### src/rtl/forward_scoreboard.sv
// Register-forwarding and interlock unit: a shifting scoreboard of in-flight writes,
// checked by NUM_RD read ports. Each port gets the youngest matching result or a stall.

module forward_port #(
    parameter int ADDR_W     = 5,
    parameter int DATA_W     = 8,
    parameter int DEPTH      = 3,
    parameter int LATE_STAGE = 1
) (
    input  logic                            forwardMode,
    input  logic                            readEn,
    input  logic [ADDR_W-1:0]               readAddr,
    input  logic [DEPTH-1:0]                entV,
    input  logic [DEPTH-1:0]                entRdy,
    input  logic [DEPTH-1:0][ADDR_W-1:0]    entAddr,
    input  logic [DEPTH-1:0][DATA_W-1:0]    entData,
    input  logic                            lateValid,
    input  logic [DATA_W-1:0]               lateData,
    output logic                            fwdEn,
    output logic [DATA_W-1:0]               fwdData,
    output logic                            portStall
);
    logic              hit;
    logic              effRdy;
    logic [DATA_W-1:0] effData;

    always_comb begin
        hit     = 1'b0;
        effRdy  = 1'b0;
        effData = '0;
        // Walk oldest to youngest so the youngest match overwrites the rest.
        for (int k = DEPTH - 1; k >= 0; k--) begin
            if (readEn && entV[k] && (entAddr[k] == readAddr)) begin
                hit     = 1'b1;
                effRdy  = entRdy[k] || ((k == LATE_STAGE) && lateValid);
                effData = ((k == LATE_STAGE) && lateValid && !entRdy[k]) ? lateData : entData[k];
            end
        end
        fwdEn     = 1'b0;
        fwdData   = '0;
        portStall = 1'b0;
        if (forwardMode) begin
            if (hit && effRdy) begin
                fwdEn   = 1'b1;
                fwdData = effData;
            end else begin
                portStall = hit;
            end
        end else begin
            portStall = hit;
        end
    end
endmodule

module forward_scoreboard #(
    parameter int ADDR_W     = 5,
    parameter int DATA_W     = 8,
    parameter int NUM_RD     = 2,
    parameter int DEPTH      = 3,
    parameter int LATE_STAGE = 1
) (
    input  logic                       CLK,
    input  logic                       RST_N,
    input  logic                       ForwardMode,
    input  logic                       Advance,
    input  logic                       Flush,
    input  logic                       IssueValid,
    input  logic [ADDR_W-1:0]          IssueAddr,
    input  logic                       IssueDataValid,
    input  logic [DATA_W-1:0]          IssueData,
    input  logic                       LateValid,
    input  logic [DATA_W-1:0]          LateData,
    input  logic [NUM_RD-1:0]          ReadEn,
    input  logic [NUM_RD*ADDR_W-1:0]   ReadAddr,
    output logic [NUM_RD-1:0]          ForwardEn,
    output logic [NUM_RD*DATA_W-1:0]   ForwardData,
    output logic                       Stall,
    output logic [15:0]                StallCount
);
    logic [DEPTH-1:0]                entV;
    logic [DEPTH-1:0]                entRdy;
    logic [DEPTH-1:0][ADDR_W-1:0]    entAddr;
    logic [DEPTH-1:0][DATA_W-1:0]    entData;
    logic [DEPTH-1:0]                updRdy;
    logic [DEPTH-1:0][DATA_W-1:0]    updData;

    logic [NUM_RD-1:0][ADDR_W-1:0]   rdAddr;
    logic [NUM_RD-1:0][DATA_W-1:0]   fwdData;
    logic [NUM_RD-1:0]               portStall;

    assign rdAddr      = ReadAddr;
    assign ForwardData = fwdData;
    assign Stall       = |portStall;

    for (genvar p = 0; p < NUM_RD; p++) begin : gPort
        forward_port #(
            .ADDR_W(ADDR_W), .DATA_W(DATA_W), .DEPTH(DEPTH), .LATE_STAGE(LATE_STAGE)
        ) uPort (
            .forwardMode (ForwardMode),
            .readEn      (ReadEn[p]),
            .readAddr    (rdAddr[p]),
            .entV        (entV),
            .entRdy      (entRdy),
            .entAddr     (entAddr),
            .entData     (entData),
            .lateValid   (LateValid),
            .lateData    (LateData),
            .fwdEn       (ForwardEn[p]),
            .fwdData     (fwdData[p]),
            .portStall   (portStall[p])
        );
    end

    // Late data only lands on a live, still-pending entry.
    always_comb begin
        updRdy  = entRdy;
        updData = entData;
        if (LateValid && entV[LATE_STAGE] && !entRdy[LATE_STAGE]) begin
            updRdy[LATE_STAGE]  = 1'b1;
            updData[LATE_STAGE] = LateData;
        end
    end

    always_ff @(posedge CLK or negedge RST_N) begin
        if (!RST_N) begin
            entV       <= '0;
            entRdy     <= '0;
            entAddr    <= '0;
            entData    <= '0;
            StallCount <= '0;
        end else begin
            if (Flush) begin
                entV <= '0;
            end else if (Advance) begin
                for (int k = DEPTH - 1; k >= 1; k--) begin
                    entV[k]    <= entV[k-1];
                    entAddr[k] <= entAddr[k-1];
                    entRdy[k]  <= updRdy[k-1];
                    entData[k] <= updData[k-1];
                end
                entV[0]    <= IssueValid && !Stall;
                entAddr[0] <= IssueAddr;
                entRdy[0]  <= IssueDataValid;
                entData[0] <= IssueDataValid ? IssueData : '0;
            end else begin
                entRdy  <= updRdy;
                entData <= updData;
            end
            if (Stall && (StallCount != 16'hFFFF))
                StallCount <= StallCount + 16'd1;
        end
    end
endmodule

### config.mk
export PLATFORM = asap7
export DESIGN_NAME = forward_scoreboard
export DESIGN_NICKNAME = d
export VERILOG_FILES = /design/src/rtl/forward_scoreboard.sv
export SDC_FILE = /design/constraint.sdc
export NUM_CORES = 1
export LEC_CHECK = 0
export BUFFER_PORTS_ARGS = -buffer_cell BUFx2_ASAP7_75t_R
export CAP_MARGIN = 20
export CORE_MARGIN = 1.2
export CORE_UTILIZATION = 58
export CORNER = TC
export DETAILED_ROUTE_END_ITERATION = 8
export GPL_ROUTABILITY_DRIVEN = 0
export PLACE_DENSITY_LB_ADDON = 0.2
export SLEW_MARGIN = 10
export SYNTH_ARGS = -nofsm -noshare
export SYNTH_HDL_FRONTEND = slang
export SYNTH_SLANG_ARGS = --single-unit
### constraint.sdc
# times in ps, capacitances in fF
create_clock -name CLK -period 460 [get_ports CLK]
set_clock_uncertainty 10 [all_clocks]
set_input_delay 92 -clock CLK [delete_from_list [all_inputs] [get_ports CLK]]
set_output_delay 92 -clock CLK [all_outputs]
set_load 0.5 [all_outputs]
==> impl_metrics.toml, run 1 <==
[synth]
gate_count_of_the_mapped_netlist = 403
synth.yosys.seq_area_share_pct = 39.7
dominantRegCellSynth = "DFFASRHQNx1_ASAP7_75t_R"
synth_async_sr_flop_share_pct = 100
synth_cell_type_count = 42
yosysWarningCount = 1
synthesis.area_sq_um = 58.2
synth-seq-cells = 61
syn_avg_cell_area_sq_um = 0.145

[floorplan]
floorplan.die.width_um = 12.4
i_o_pin_count = 76
floorplan.initialDensity_pct = 60.3
die_area_sq_um = 154
core-area_sq_um = 96.6
row_count = 36
die_h_um = 12.4

[timing]
post-route-worst-setup-slack_ps = -25.8
post-route-period-util_pct = 106
finalSetupViolCount = 17
finalHoldViolations = 0
measured_slew_at_the_worst_slew_check_pin_ps = 174
fin_worst_hold_slack_ps = 32.0
grt_setup_unrepaired = "yes"
max_freq_mhz = 2060
slew_headroom_pct = 45.8
period_minus_slack_ps = 486
timing_max_transition_violations_final = 0

[worst_setup_path]
cp.arrival_ps = 384
critical_path.startpoint_type = "flip-flop"
critical_path_class = "reg2out"
cp-startpoint = "entAddr[5]"
worst-r2r-setup-slack_ps = 35
critical_path.max_fanout = 4
critical_path.reg2reg.endpoint = "StallCount[4]"
r2r-start = "StallCount[2]"
critPathRequiredTime_ps = 358
worst_r2r_path_depth = 8
cp-end-kind = "output pin"

[place]
postPlaceCellArea_sq_um = 68.2
detailed_place_hpwl_um = 980
port-buffer-count = 75

[power]
p_leak_nw = 57.3
max-vdd-ir-drop_mv = 2.27
design_power_total_mw = 0.401
power-per-cell-area_mw_per_mm2 = 5550

[final_layout]
synthToLayoutAreaGrowth_pct = 24.2
final_common_cell = "BUFx2_ASAP7_75t_R"
drive_gt1_share_pct = 39.0
nets = 608
insertedDiodeCount = 0
commonest_non_fill_non_tap_cells_in_the_layout = "67 x BUFx2_ASAP7_75t_R, 61 x DFFASRHQNx1_ASAP7_75t_R, 61 x TIEHIx1_ASAP7_75t_R"
final_area_sq_um = 72.3

[outcome]
run_status = "finished with violations"
failing_checks = "setup timing"

[routing]
vias = 4596
routedWlPerCell_um = 2.03
route.m4.wl_um = 178
drtAntennaViolNets = 0
dr.pass1.iters = 4
wl_mm = 1.31
detail_route.vias_per_cell = 7.14
wirelength_m2_um = 453
drt_iter0_drc = 99
route.m3.wl_um = 621
drcViolationCount = 0

[clock_tree]
clock_sinks = 61
ctsRootBufferMaster = "BUFx2_ASAP7_75t_R"
clk_transition_reported_paths_ps = 34
tritoncts = "built"
tritoncts.num_buffers = 9
clk_latency_ps = 64
ctsLongestPathBuffers = 2
h_tree_lvls = 3

[grt]
grt_start_max_net_pins = 37
global_route_wire_length_before_repair_mm = 2.08
via_count_of_the_first_global_routing_pass = 4320
track_usage_pct = 10.5
grt.overflow.total = 0

[hold_path]
holdPathStages = 2
timing.hold.worst_endpoint = "entAddr[1]"
start_point_of_the_worst_min_delay_path = "IssueAddr[1]"
min-delay-path-class = "in2reg"

[job]
drv_cap = 0
## logic make-up after synthesis
group | share of synthesized area (%)
AOI/OAI and AO/OA | 23.2
xor gates and xnor gates | 10.1
buffers and inverters | 6.61
DFF | 39.7
other | 0.0751
and+or+nand+nor | 20.3
## worst max path at each step
stage / slack [ps] / end / depth (start not counted)
2_1_floorplan: 32 / ForwardData[10] / 7
6_report: -26 / ForwardData[13] / 8
3_5_place_dp: -3 / ForwardData[15] / 8
5_1_grt: -37 / ForwardData[15] / 8
4_1_cts: -23 / ForwardData[13] / 7
3_3_place_gp: 0.9 / ForwardData[10] / 8
## Yosys cell counts, types with 2 or more instances
master,number,area share [%]
AOI22x1_ASAP7_75t_R,7,1.8
NOR2x1_ASAP7_75t_R,13,2.0
OR5x2_ASAP7_75t_R,2,0.45
OA21x2_ASAP7_75t_R,12,2.1
AND2x2_ASAP7_75t_R,7,1.1
OR4x2_ASAP7_75t_R,3,0.60
NAND2x1_ASAP7_75t_R,32,4.8
XOR2x2_ASAP7_75t_R,23,6.3
AND3x1_ASAP7_75t_R,35,5.3
OA211x2_ASAP7_75t_R,20,4.0
AO32x1_ASAP7_75t_R,2,0.40
OR3x2_ASAP7_75t_R,2,0.35
OAI21x1_ASAP7_75t_R,2,0.40
XNOR2x1_ASAP7_75t_R,7,2.1
AO221x1_ASAP7_75t_R,17,4.3
AND2x4_ASAP7_75t_R,2,0.50
OR3x1_ASAP7_75t_R,11,1.7
DFFASRHQNx1_ASAP7_75t_R,61,40
AOI21x1_ASAP7_75t_R,21,4.2
AND4x1_ASAP7_75t_R,6,1.1
AND5x1_ASAP7_75t_R,2,0.40
OAI22x1_ASAP7_75t_R,8,2.0
OR2x2_ASAP7_75t_R,4,0.60
INVx1_ASAP7_75t_R,44,3.3
BUFx2_ASAP7_75t_R,18,2.3
XNOR2x2_ASAP7_75t_R,6,1.7
AO21x1_ASAP7_75t_R,21,3.2
## flip-flops by register name, indices dropped and copies added, names as in the netlist
name        count
StallCount     16
entV            3
entRdy          3
entAddr        15
entData        24
## where the power goes
group	switching (mW)	internal (mW)
Clock	0.0586	0.0426
Combinational	0.0641	0.0700
Sequential	0.0197	0.146
## worst max-delay path, stage by stage, from the launching register on
cell,delay [ps]
DFFASRHQNx1_ASAP7_75t_R,70
BUFx6f_ASAP7_75t_R,25
NOR2x2_ASAP7_75t_R,11
OR5x1_ASAP7_75t_R,49
OA21x2_ASAP7_75t_R,28
AO221x1_ASAP7_75t_R,33
OA211x2_ASAP7_75t_R,46
OA211x2_ASAP7_75t_R,40
BUFx3_ASAP7_75t_R,18
## area by class of cell
| class | count | area (sq um) |
|---|---|---|
| inverters | 44 | 1.94 |
| well taps | 72 | 2.10 |
| repair buffers | 114 | 9.33 |
| tie cells | 61 | 2.67 |
| fillers | 527 | 24.2 |
| clock inverters | 3 | 0.219 |
| clock buffers | 13 | 1.18 |
| flip-flops and latches | 61 | 23.1 |
| multi-input cells | 276 | 31.8 |
## metal layers
layer  up-vias  part of all wire [%]  GRT usage [%]
M5           0                   4.3           3.67
M6           0                     0              0
M3         382                    47           20.5
M4          53                    14           2.96
M2        2484                    35           24.3
M7           -                     0              0
M1        1677                     -              -
## metrics by stage
stage	setup TNS, ps	setup slack, ps	instances	utilization [%]
after global routing	-509	-37.4	644	74.9
after global placement	0	0.917	607	70.7
after detailed placement	-17.3	-2.87	607	70.7
after CTS	-240	-23.1	639	74.3
after floorplan	0	31.8	463	-
final	-297	-25.8	644	74.9
## what timing repair did
| item | in CTS | in global routing |
|---|---|---|
| endpoints found under the setup margin | 19 | 19 |
| pin swaps | 14 | 12 |
| cloned | 1 | 0 |
| setup buffers | 15 | 5 |
| resized for setup | 22 | 5 |
| hold buffers | 0 | 0 |
Power figures use the tool's default switching activity.
==> run 2, diff against run 1 <==
--- a/config.mk
+++ b/config.mk
@@ -5,14 +5,15 @@
 export SDC_FILE = /design/constraint.sdc
 export NUM_CORES = 1
 export LEC_CHECK = 0
+export ABC_AREA = 1
 export BUFFER_PORTS_ARGS = -buffer_cell BUFx2_ASAP7_75t_R
 export CAP_MARGIN = 20
 export CORE_MARGIN = 1.2
-export CORE_UTILIZATION = 58
+export CORE_UTILIZATION = 59
 export CORNER = TC
 export DETAILED_ROUTE_END_ITERATION = 8
 export GPL_ROUTABILITY_DRIVEN = 0
-export PLACE_DENSITY_LB_ADDON = 0.2
+export PLACE_DENSITY = 0.93
 export SLEW_MARGIN = 10
 export SYNTH_ARGS = -nofsm -noshare
 export SYNTH_HDL_FRONTEND = slang
==> impl_metrics.toml, run 2 <==
[outcome]
run_status = "finished with violations"
failing_checks = "setup timing"

[floorplan]
core-area_sq_um = 114
row_count = 39
floorplan.initialDensity_pct = 61.5
die_h_um = 13.3
floorplan.die.width_um = 13.3
i_o_pin_count = 76
die_area_sq_um = 177

[timing]
grt_setup_unrepaired = "yes"
setup_tns_ps = -3.07
timing_max_transition_violations_final = 0
max_freq_mhz = 2160
finalSetupViolCount = 1
fin_worst_hold_slack_ps = 35.9
measured_slew_at_the_worst_slew_check_pin_ps = 222
period_minus_slack_ps = 463
post-route-period-util_pct = 101
post-route-worst-setup-slack_ps = -3.07
slew_headroom_pct = 30.7
finalHoldViolations = 0

[worst_setup_path]
critical-path-top-delay-family = "simple AND/OR/NAND/NOR gates"
cp-end-kind = "output pin"
worst-path-buf-inv = 3
critPathRequiredTime_ps = 358
cpMaxStageDelayCell = "DFFASRHQNx1_ASAP7_75t_R"
worst_path_largest_cell_delay_ps = 83
critical_path_class = "reg2out"
critical_path.startpoint_type = "flip-flop"
cp.arrival_ps = 361
crit_path_cell_trace = "XOR2x2 -> NAND2x1 -> NOR2x1 -> NAND2x1 -> BUFx3 -> AND3x1 -> AOI21x1 -> NOR2x1 -> INVx1 -> BUFx2"
critical_path.max_fanout = 4

[routing]
wirelength_m2_um = 506
route.m4.wl_um = 219
detail_route.vias_per_cell = 7.19
drt_iter0_drc = 129
wl_mm = 1.66
dr.pass1.iters = 4
drcViolationCount = 0
drtAntennaViolNets = 0
routedWlPerCell_um = 2.19
vias = 5450
route.m3.wl_um = 854

[synth]
yosys_top_cell_area_share_pct = 33.1
synthesis.area_sq_um = 69.9
synth_async_sr_flop_share_pct = 100
yosysWarningCount = 1
yosys-top-cells-count = "61 x DFFASRHQNx1_ASAP7_75t_R, 60 x INVx1_ASAP7_75t_R, 54 x AO21x1_ASAP7_75t_R"
dominantRegCellSynth = "DFFASRHQNx1_ASAP7_75t_R"
synth-seq-cells = 61
synth_cell_type_count = 30
library_cell_occupying_the_most_area_in_the_post_synthesis_netlist = "DFFASRHQNx1_ASAP7_75t_R"
gate_count_of_the_mapped_netlist = 508
syn_avg_cell_area_sq_um = 0.138
netlist_top_cells_area = "DFFASRHQNx1_ASAP7_75t_R 33%, XOR2x2_ASAP7_75t_R 10%, AO21x1_ASAP7_75t_R 6.8%, NOR2x1_ASAP7_75t_R 5.9%, NAND2x2_ASAP7_75t_R 5.4%"
synth.yosys.seq_area_share_pct = 33.1
yosys.cell_count.top_type = "DFFASRHQNx1_ASAP7_75t_R"

[hold_path]
min-delay-path-class = "in2reg"

[final_layout]
fillCellCount = 493
layoutNonFillerInstCount = 758
largest_registers_in_the_final_layout = "entData (24), StallCount (16), entAddr (15)"
registers.top_by_ff_count = "entData"
seq_area_sq_um = 23.1
commonest_non_fill_non_tap_cells_in_the_layout = "70 x BUFx2_ASAP7_75t_R, 61 x DFFASRHQNx1_ASAP7_75t_R, 61 x TIEHIx1_ASAP7_75t_R"
drive_gt1_share_pct = 37.6
synthToLayoutAreaGrowth_pct = 22.0
largest_register_ff_count = 24
final_common_cell = "BUFx2_ASAP7_75t_R"
multi_input_area_sq_um = 42.5
nets = 716
post-route-util_pct = 75.0
insertedDiodeCount = 0

[clock_tree]
ctsLongestPathBuffers = 2
clock_sinks = 61
clk_latency_ps = 63
tritoncts.num_buffers = 9
ctsRootBufferMaster = "BUFx4_ASAP7_75t_R"
h_tree_lvls = 3
holdBufCountCts = 0
clk_transition_reported_paths_ps = 22
tritoncts = "built"

[power]
power-per-cell-area_mw_per_mm2 = 5130
p_leak_nw = 67.4
max-vdd-ir-drop_mv = 3.18

[job]
drv_cap = 0

[grt]
grt.overflow.total = 0
grt_start_max_net_pins = 62
global_route_wire_length_before_repair_mm = 2.41
track_usage_pct = 10.5
via_count_of_the_first_global_routing_pass = 4887

[place]
detailed_place_hpwl_mm = 1.12
place.detailed.instances = 710
port-buffer-count = 75
## run 2: changes by cell type after synthesis, moves of 14 or more
cell / delta
AO22x1_ASAP7_75t_R: +17
XOR2x2_ASAP7_75t_R: +22
INVx1_ASAP7_75t_R: +16
OA211x2_ASAP7_75t_R: -18
AO21x1_ASAP7_75t_R: +33
NAND2x2_ASAP7_75t_R: +25
OAI21x1_ASAP7_75t_R: +28
NOR2x1_ASAP7_75t_R: +34
AO221x1_ASAP7_75t_R: -17
AND3x1_ASAP7_75t_R: -14
## run 2: cells by family (layout without fill, tap and decap cells)
| logic type | after synthesis | count (layout) | share of synthesized area [%] |
|---|---|---|---|
| and+or+nand+nor | 164 | 164 | 24.6 |
| buffers and inverters | 86 | 198 | 7.01 |
| other | 1 | 61 | 0.0626 |
| xor gates and xnor gates | 53 | 53 | 12.2 |
| AOI/OAI and AO/OA | 143 | 143 | 23.1 |
| DFF | 61 | 61 | 33.1 |
## run 2: path summary, 6_finish.rpt
kind                              start  cells past startpoint  slack [ps]              to
min                        IssueData[4]                      2          36      entData[4]
min reg2reg                  entAddr[3]                      1          60      entAddr[8]
max in group asynchronous         RST_N                      2         325     entAddr[10]
max reg2reg                  entAddr[1]                     12          58   StallCount[0]
min in group asynchronous         RST_N                      2          49  StallCount[14]
max                          entAddr[1]                     10          -3           Stall
## run 2: cell type report
type                            count  share of cell area [%]
Clock buffer                       12                    1.76
Clock inverter                      4                   0.393
Inverter                           63                    3.33
Multi-Input combinational cell    360                    49.9
Sequential cell                    61                    27.1
Tap cell                           78                    2.67
Tie cell                           61                    3.13
Timing Repair Buffer              119                    11.8
## run 2: metal layers
metal	up-vias	part of all wire (%)	GRT usage (%)
M2	2912	30	22.5
M6	0	0	0
M3	515	51	21.8
M7	-	0	0
M4	76	13	3.02
M1	1947	-	-
M5	0	4.9	3.74
## run 2: where the power goes
| group | internal (mW) | total, mW | switching [mW] |
|---|---|---|---|
| Combinational | 0.0768 | 0.156 | 0.0790 |
| Sequential | 0.132 | 0.155 | 0.0226 |
| Clock | 0.0643 | 0.127 | 0.0631 |
| Total | 0.273 | 0.438 | 0.165 |
## run 2: per-stage QoR
| stage | worst slack [ps] | power, mW | instance area [sq um] |
|---|---|---|---|
| 2_1_floorplan | 53.7 | 0.271 | 72.6 |
| 3_3_place_gp | 36.0 | 0.289 | 79.3 |
| 3_5_place_dp | 31.5 | 0.292 | 79.3 |
| 4_1_cts | 0.207 | 0.423 | 82.4 |
| 5_1_grt | -9.18 | 0.451 | 85.3 |
| 6_report | -3.07 | 0.438 | 85.3 |
## run 2: what timing repair did
action | 4_1_cts | 5_1_grt
setup buffers | 12 | 20
resized for setup | 1 | 21
endpoints found under the hold margin | 0 | 0
pin swaps | 2 | 17
endpoints found under the setup margin | 12 | 17
==> run 3, diff against run 2 <==
--- a/config.mk
+++ b/config.mk
@@ -9,12 +9,14 @@
 export BUFFER_PORTS_ARGS = -buffer_cell BUFx2_ASAP7_75t_R
 export CAP_MARGIN = 20
 export CORE_MARGIN = 1.2
-export CORE_UTILIZATION = 59
+export CORE_UTILIZATION = 54
 export CORNER = TC
 export DETAILED_ROUTE_END_ITERATION = 8
 export GPL_ROUTABILITY_DRIVEN = 0
-export PLACE_DENSITY = 0.93
+export PLACE_DENSITY = 0.9
 export SLEW_MARGIN = 10
 export SYNTH_ARGS = -nofsm -noshare
 export SYNTH_HDL_FRONTEND = slang
+export SYNTH_HIERARCHICAL = 1
+export SYNTH_MINIMUM_KEEP_SIZE = 0
 export SYNTH_SLANG_ARGS = --single-unit
==> constraint.sdc (replaced) <==
# times in ps, capacitances in fF
create_clock -name CLK -period 380 [get_ports CLK]
set_clock_uncertainty 10 [all_clocks]
set_input_delay 76 -clock CLK [delete_from_list [all_inputs] [get_ports CLK]]
set_output_delay 76 -clock CLK [all_outputs]
set_load 0.5 [all_outputs]
==> impl_metrics.toml, run 3 <==
[outcome]
run_status = "finished with violations"
failing_checks = "setup timing"

[floorplan]
die_area_sq_um = 203
i_o_pin_count = 76
floorplan.die.width_um = 14.3
row_count = 43
die_h_um = 14.3
core-area_sq_um = 137
floorplan.initialDensity_pct = 55.5

[timing]
finalSetupViolCount = 29
grt_setup_unrepaired = "yes"
setup_tns_ps = -1037
post-route-worst-setup-slack_ps = -56.6
post-route-period-util_pct = 115
measured_slew_at_the_worst_slew_check_pin_ps = 148
max_freq_mhz = 2290
timing_max_transition_violations_final = 0
period_minus_slack_ps = 437
finalHoldViolations = 0
slew_headroom_pct = 53.9

[final_layout]
largest_registers_in_the_final_layout = "entData (24), StallCount (16), entAddr (15)"
insertedDiodeCount = 0
registers.top_by_ff_count = "entData"
post-route-util_pct = 69.5
nets = 833
synthToLayoutAreaGrowth_pct = 25.1
commonest_non_fill_non_tap_cells_in_the_layout = "80 x BUFx3_ASAP7_75t_R, 77 x INVx1_ASAP7_75t_R, 67 x AOI21x1_ASAP7_75t_R"
largest_register_ff_count = 24
final_common_cell = "BUFx3_ASAP7_75t_R"
drive_gt1_share_pct = 37.3
layoutNonFillerInstCount = 883

[clock_tree]
holdBufCountCts = 0
tritoncts = "built"
ctsLongestPathBuffers = 2
h_tree_lvls = 3
clk_transition_reported_paths_ps = 24
clk_latency_ps = 64
ctsRootBufferMaster = "BUFx4_ASAP7_75t_R"
tritoncts.num_buffers = 9
clock_sinks = 61

[worst_setup_path]
critical_path_class = "reg2out"
critPathRequiredTime_ps = 294
cp.arrival_ps = 351
critical_path.max_fanout = 4
critical_path.startpoint_type = "flip-flop"
cp-end-kind = "output pin"

[synth]
yosysWarningCount = 34
synth.yosys.seq_area_share_pct = 30.5
gate_count_of_the_mapped_netlist = 590
library_cell_occupying_the_most_area_in_the_post_synthesis_netlist = "DFFASRHQNx1_ASAP7_75t_R"
dominantRegCellSynth = "DFFASRHQNx1_ASAP7_75t_R"
synth_cell_type_count = 34
synthesis.area_sq_um = 75.9
yosys-top-cells-count = "98 x INVx1_ASAP7_75t_R, 67 x AOI21x1_ASAP7_75t_R, 66 x NOR2x1_ASAP7_75t_R"
netlist_top_cells_area = "DFFASRHQNx1_ASAP7_75t_R 30%, AOI21x1_ASAP7_75t_R 10%, NOR2x1_ASAP7_75t_R 7.6%, XOR2x2_ASAP7_75t_R 5.7%, INVx1_ASAP7_75t_R 5.6%"
synth-seq-cells = 61
syn_avg_cell_area_sq_um = 0.129
synth_async_sr_flop_share_pct = 100
yosys.cell_count.top_type = "INVx1_ASAP7_75t_R"
yosys_top_cell_area_share_pct = 30.5

[power]
max-vdd-ir-drop_mv = 3.14
p_leak_nw = 79.8
power-per-cell-area_mw_per_mm2 = 6360

[routing]
dr.pass1.iters = 4
routedWlPerCell_um = 1.92
drcViolationCount = 0
vias = 5910
detail_route.vias_per_cell = 6.69
drt_iter0_drc = 136
wl_mm = 1.70
drtAntennaViolNets = 0

[grt]
grt_start_max_net_pins = 35
track_usage_pct = 10.2
via_count_of_the_first_global_routing_pass = 5609
global_route_wire_length_before_repair_mm = 2.73
grt.overflow.total = 0

[place]
detailed_place_hpwl_mm = 1.30
pre_cts_setup_slack_ps = -15.3
port-buffer-count = 75
place.detailed.instances = 843

[hold_path]
min-delay-path-class = "in2reg"

[job]
drv_cap = 0
-- run 3: cell count changes after synthesis, sizes merged, moves of 17 or more --
cell   before  now
NAND2      63   45
XOR2       45   28
AND2        3   25
AOI21       9   67
AO21       54   31
INV        63  104
NOR2       51   72
-- run 3: cells by family after synthesis --
| family | Yosys count | synth area share (%) |
|---|---|---|
| other cells | 1 | 0.0576 |
| xor+xnor | 48 | 10.2 |
| compound gates | 161 | 24.0 |
| flops | 61 | 30.5 |
| simple gates | 194 | 26.4 |
| buf+inv | 125 | 8.76 |
-- run 3: through the flow --
step                area, sq um  hold slack, ps  power (mW)
finish                     95.0            19.4       0.604
global route               95.0            14.8       0.623
CTS                        94.2            17.7       0.598
detailed placement         89.8            51.9       0.441
global placement           89.8            51.8       0.436
floorplan                  79.3            44.8       0.387
-- run 3: cell type report --
class / instances / area, sq um
fill: 580 / 41.7
clock inverter: 5 / 0.394
sequential: 61 / 23.1
inverter: 104 / 5.03
timing repair buffer: 152 / 13.4
clock buffer: 11 / 1.30
multi-input combinational: 403 / 46.6
tap: 86 / 2.51
tie: 61 / 2.67
-- run 3: final timing paths --
| path | from | end | slack, ps | cells after the start |
|---|---|---|---|---|
| max | entAddr[2] | Stall | -57 | 10 |
| max in group asynchronous | RST_N | entAddr[0] | 245 | 2 |
| min | IssueData[2] | entData[2] | 19 | 2 |
| min in group asynchronous | RST_N | StallCount[11] | 23 | 1 |
| max reg2reg | entAddr[2] | StallCount[10] | -17 | 14 |
| min reg2reg | StallCount[15] | StallCount[15] | 51 | 1 |
-- run 3: worst max-delay path, stage by stage, from the launching register on --
cell and delay (ps):
DFFASRHQNx1_ASAP7_75t_R 69, INVx2_ASAP7_75t_R 20, XNOR2x2_ASAP7_75t_R 39, NAND3x1_ASAP7_75t_R 22, NOR2x2_ASAP7_75t_R 24, INVx2_ASAP7_75t_R 15
AND3x1_ASAP7_75t_R 30, AOI21x1_ASAP7_75t_R 15, NOR2x1_ASAP7_75t_R 19, INVx2_ASAP7_75t_R 12, BUFx3_ASAP7_75t_R 18
-- run 3: report_power, final --
group          internal, mW  total [mW]  switching, mW
sequential            0.176       0.197         0.0210
clock                0.0677       0.144         0.0759
combinational         0.118       0.263          0.145
-- run 3: layer usage --
metal	vias up	track usage, %	routed length, um
M7	-	0	0
M6	0	0	0
M5	0	3.48	68
M4	66	2.63	177
M3	409	21.5	884
M2	3218	22.0	569
M1	2217	-	-
-- run 3: repair_timing --
item                                    CTS  global route
setup buffers                            18             6
gates cloned                              1             0
endpoints found under the setup margin   20            30
pin swaps                                14            11
gates resized for setup                  42            11
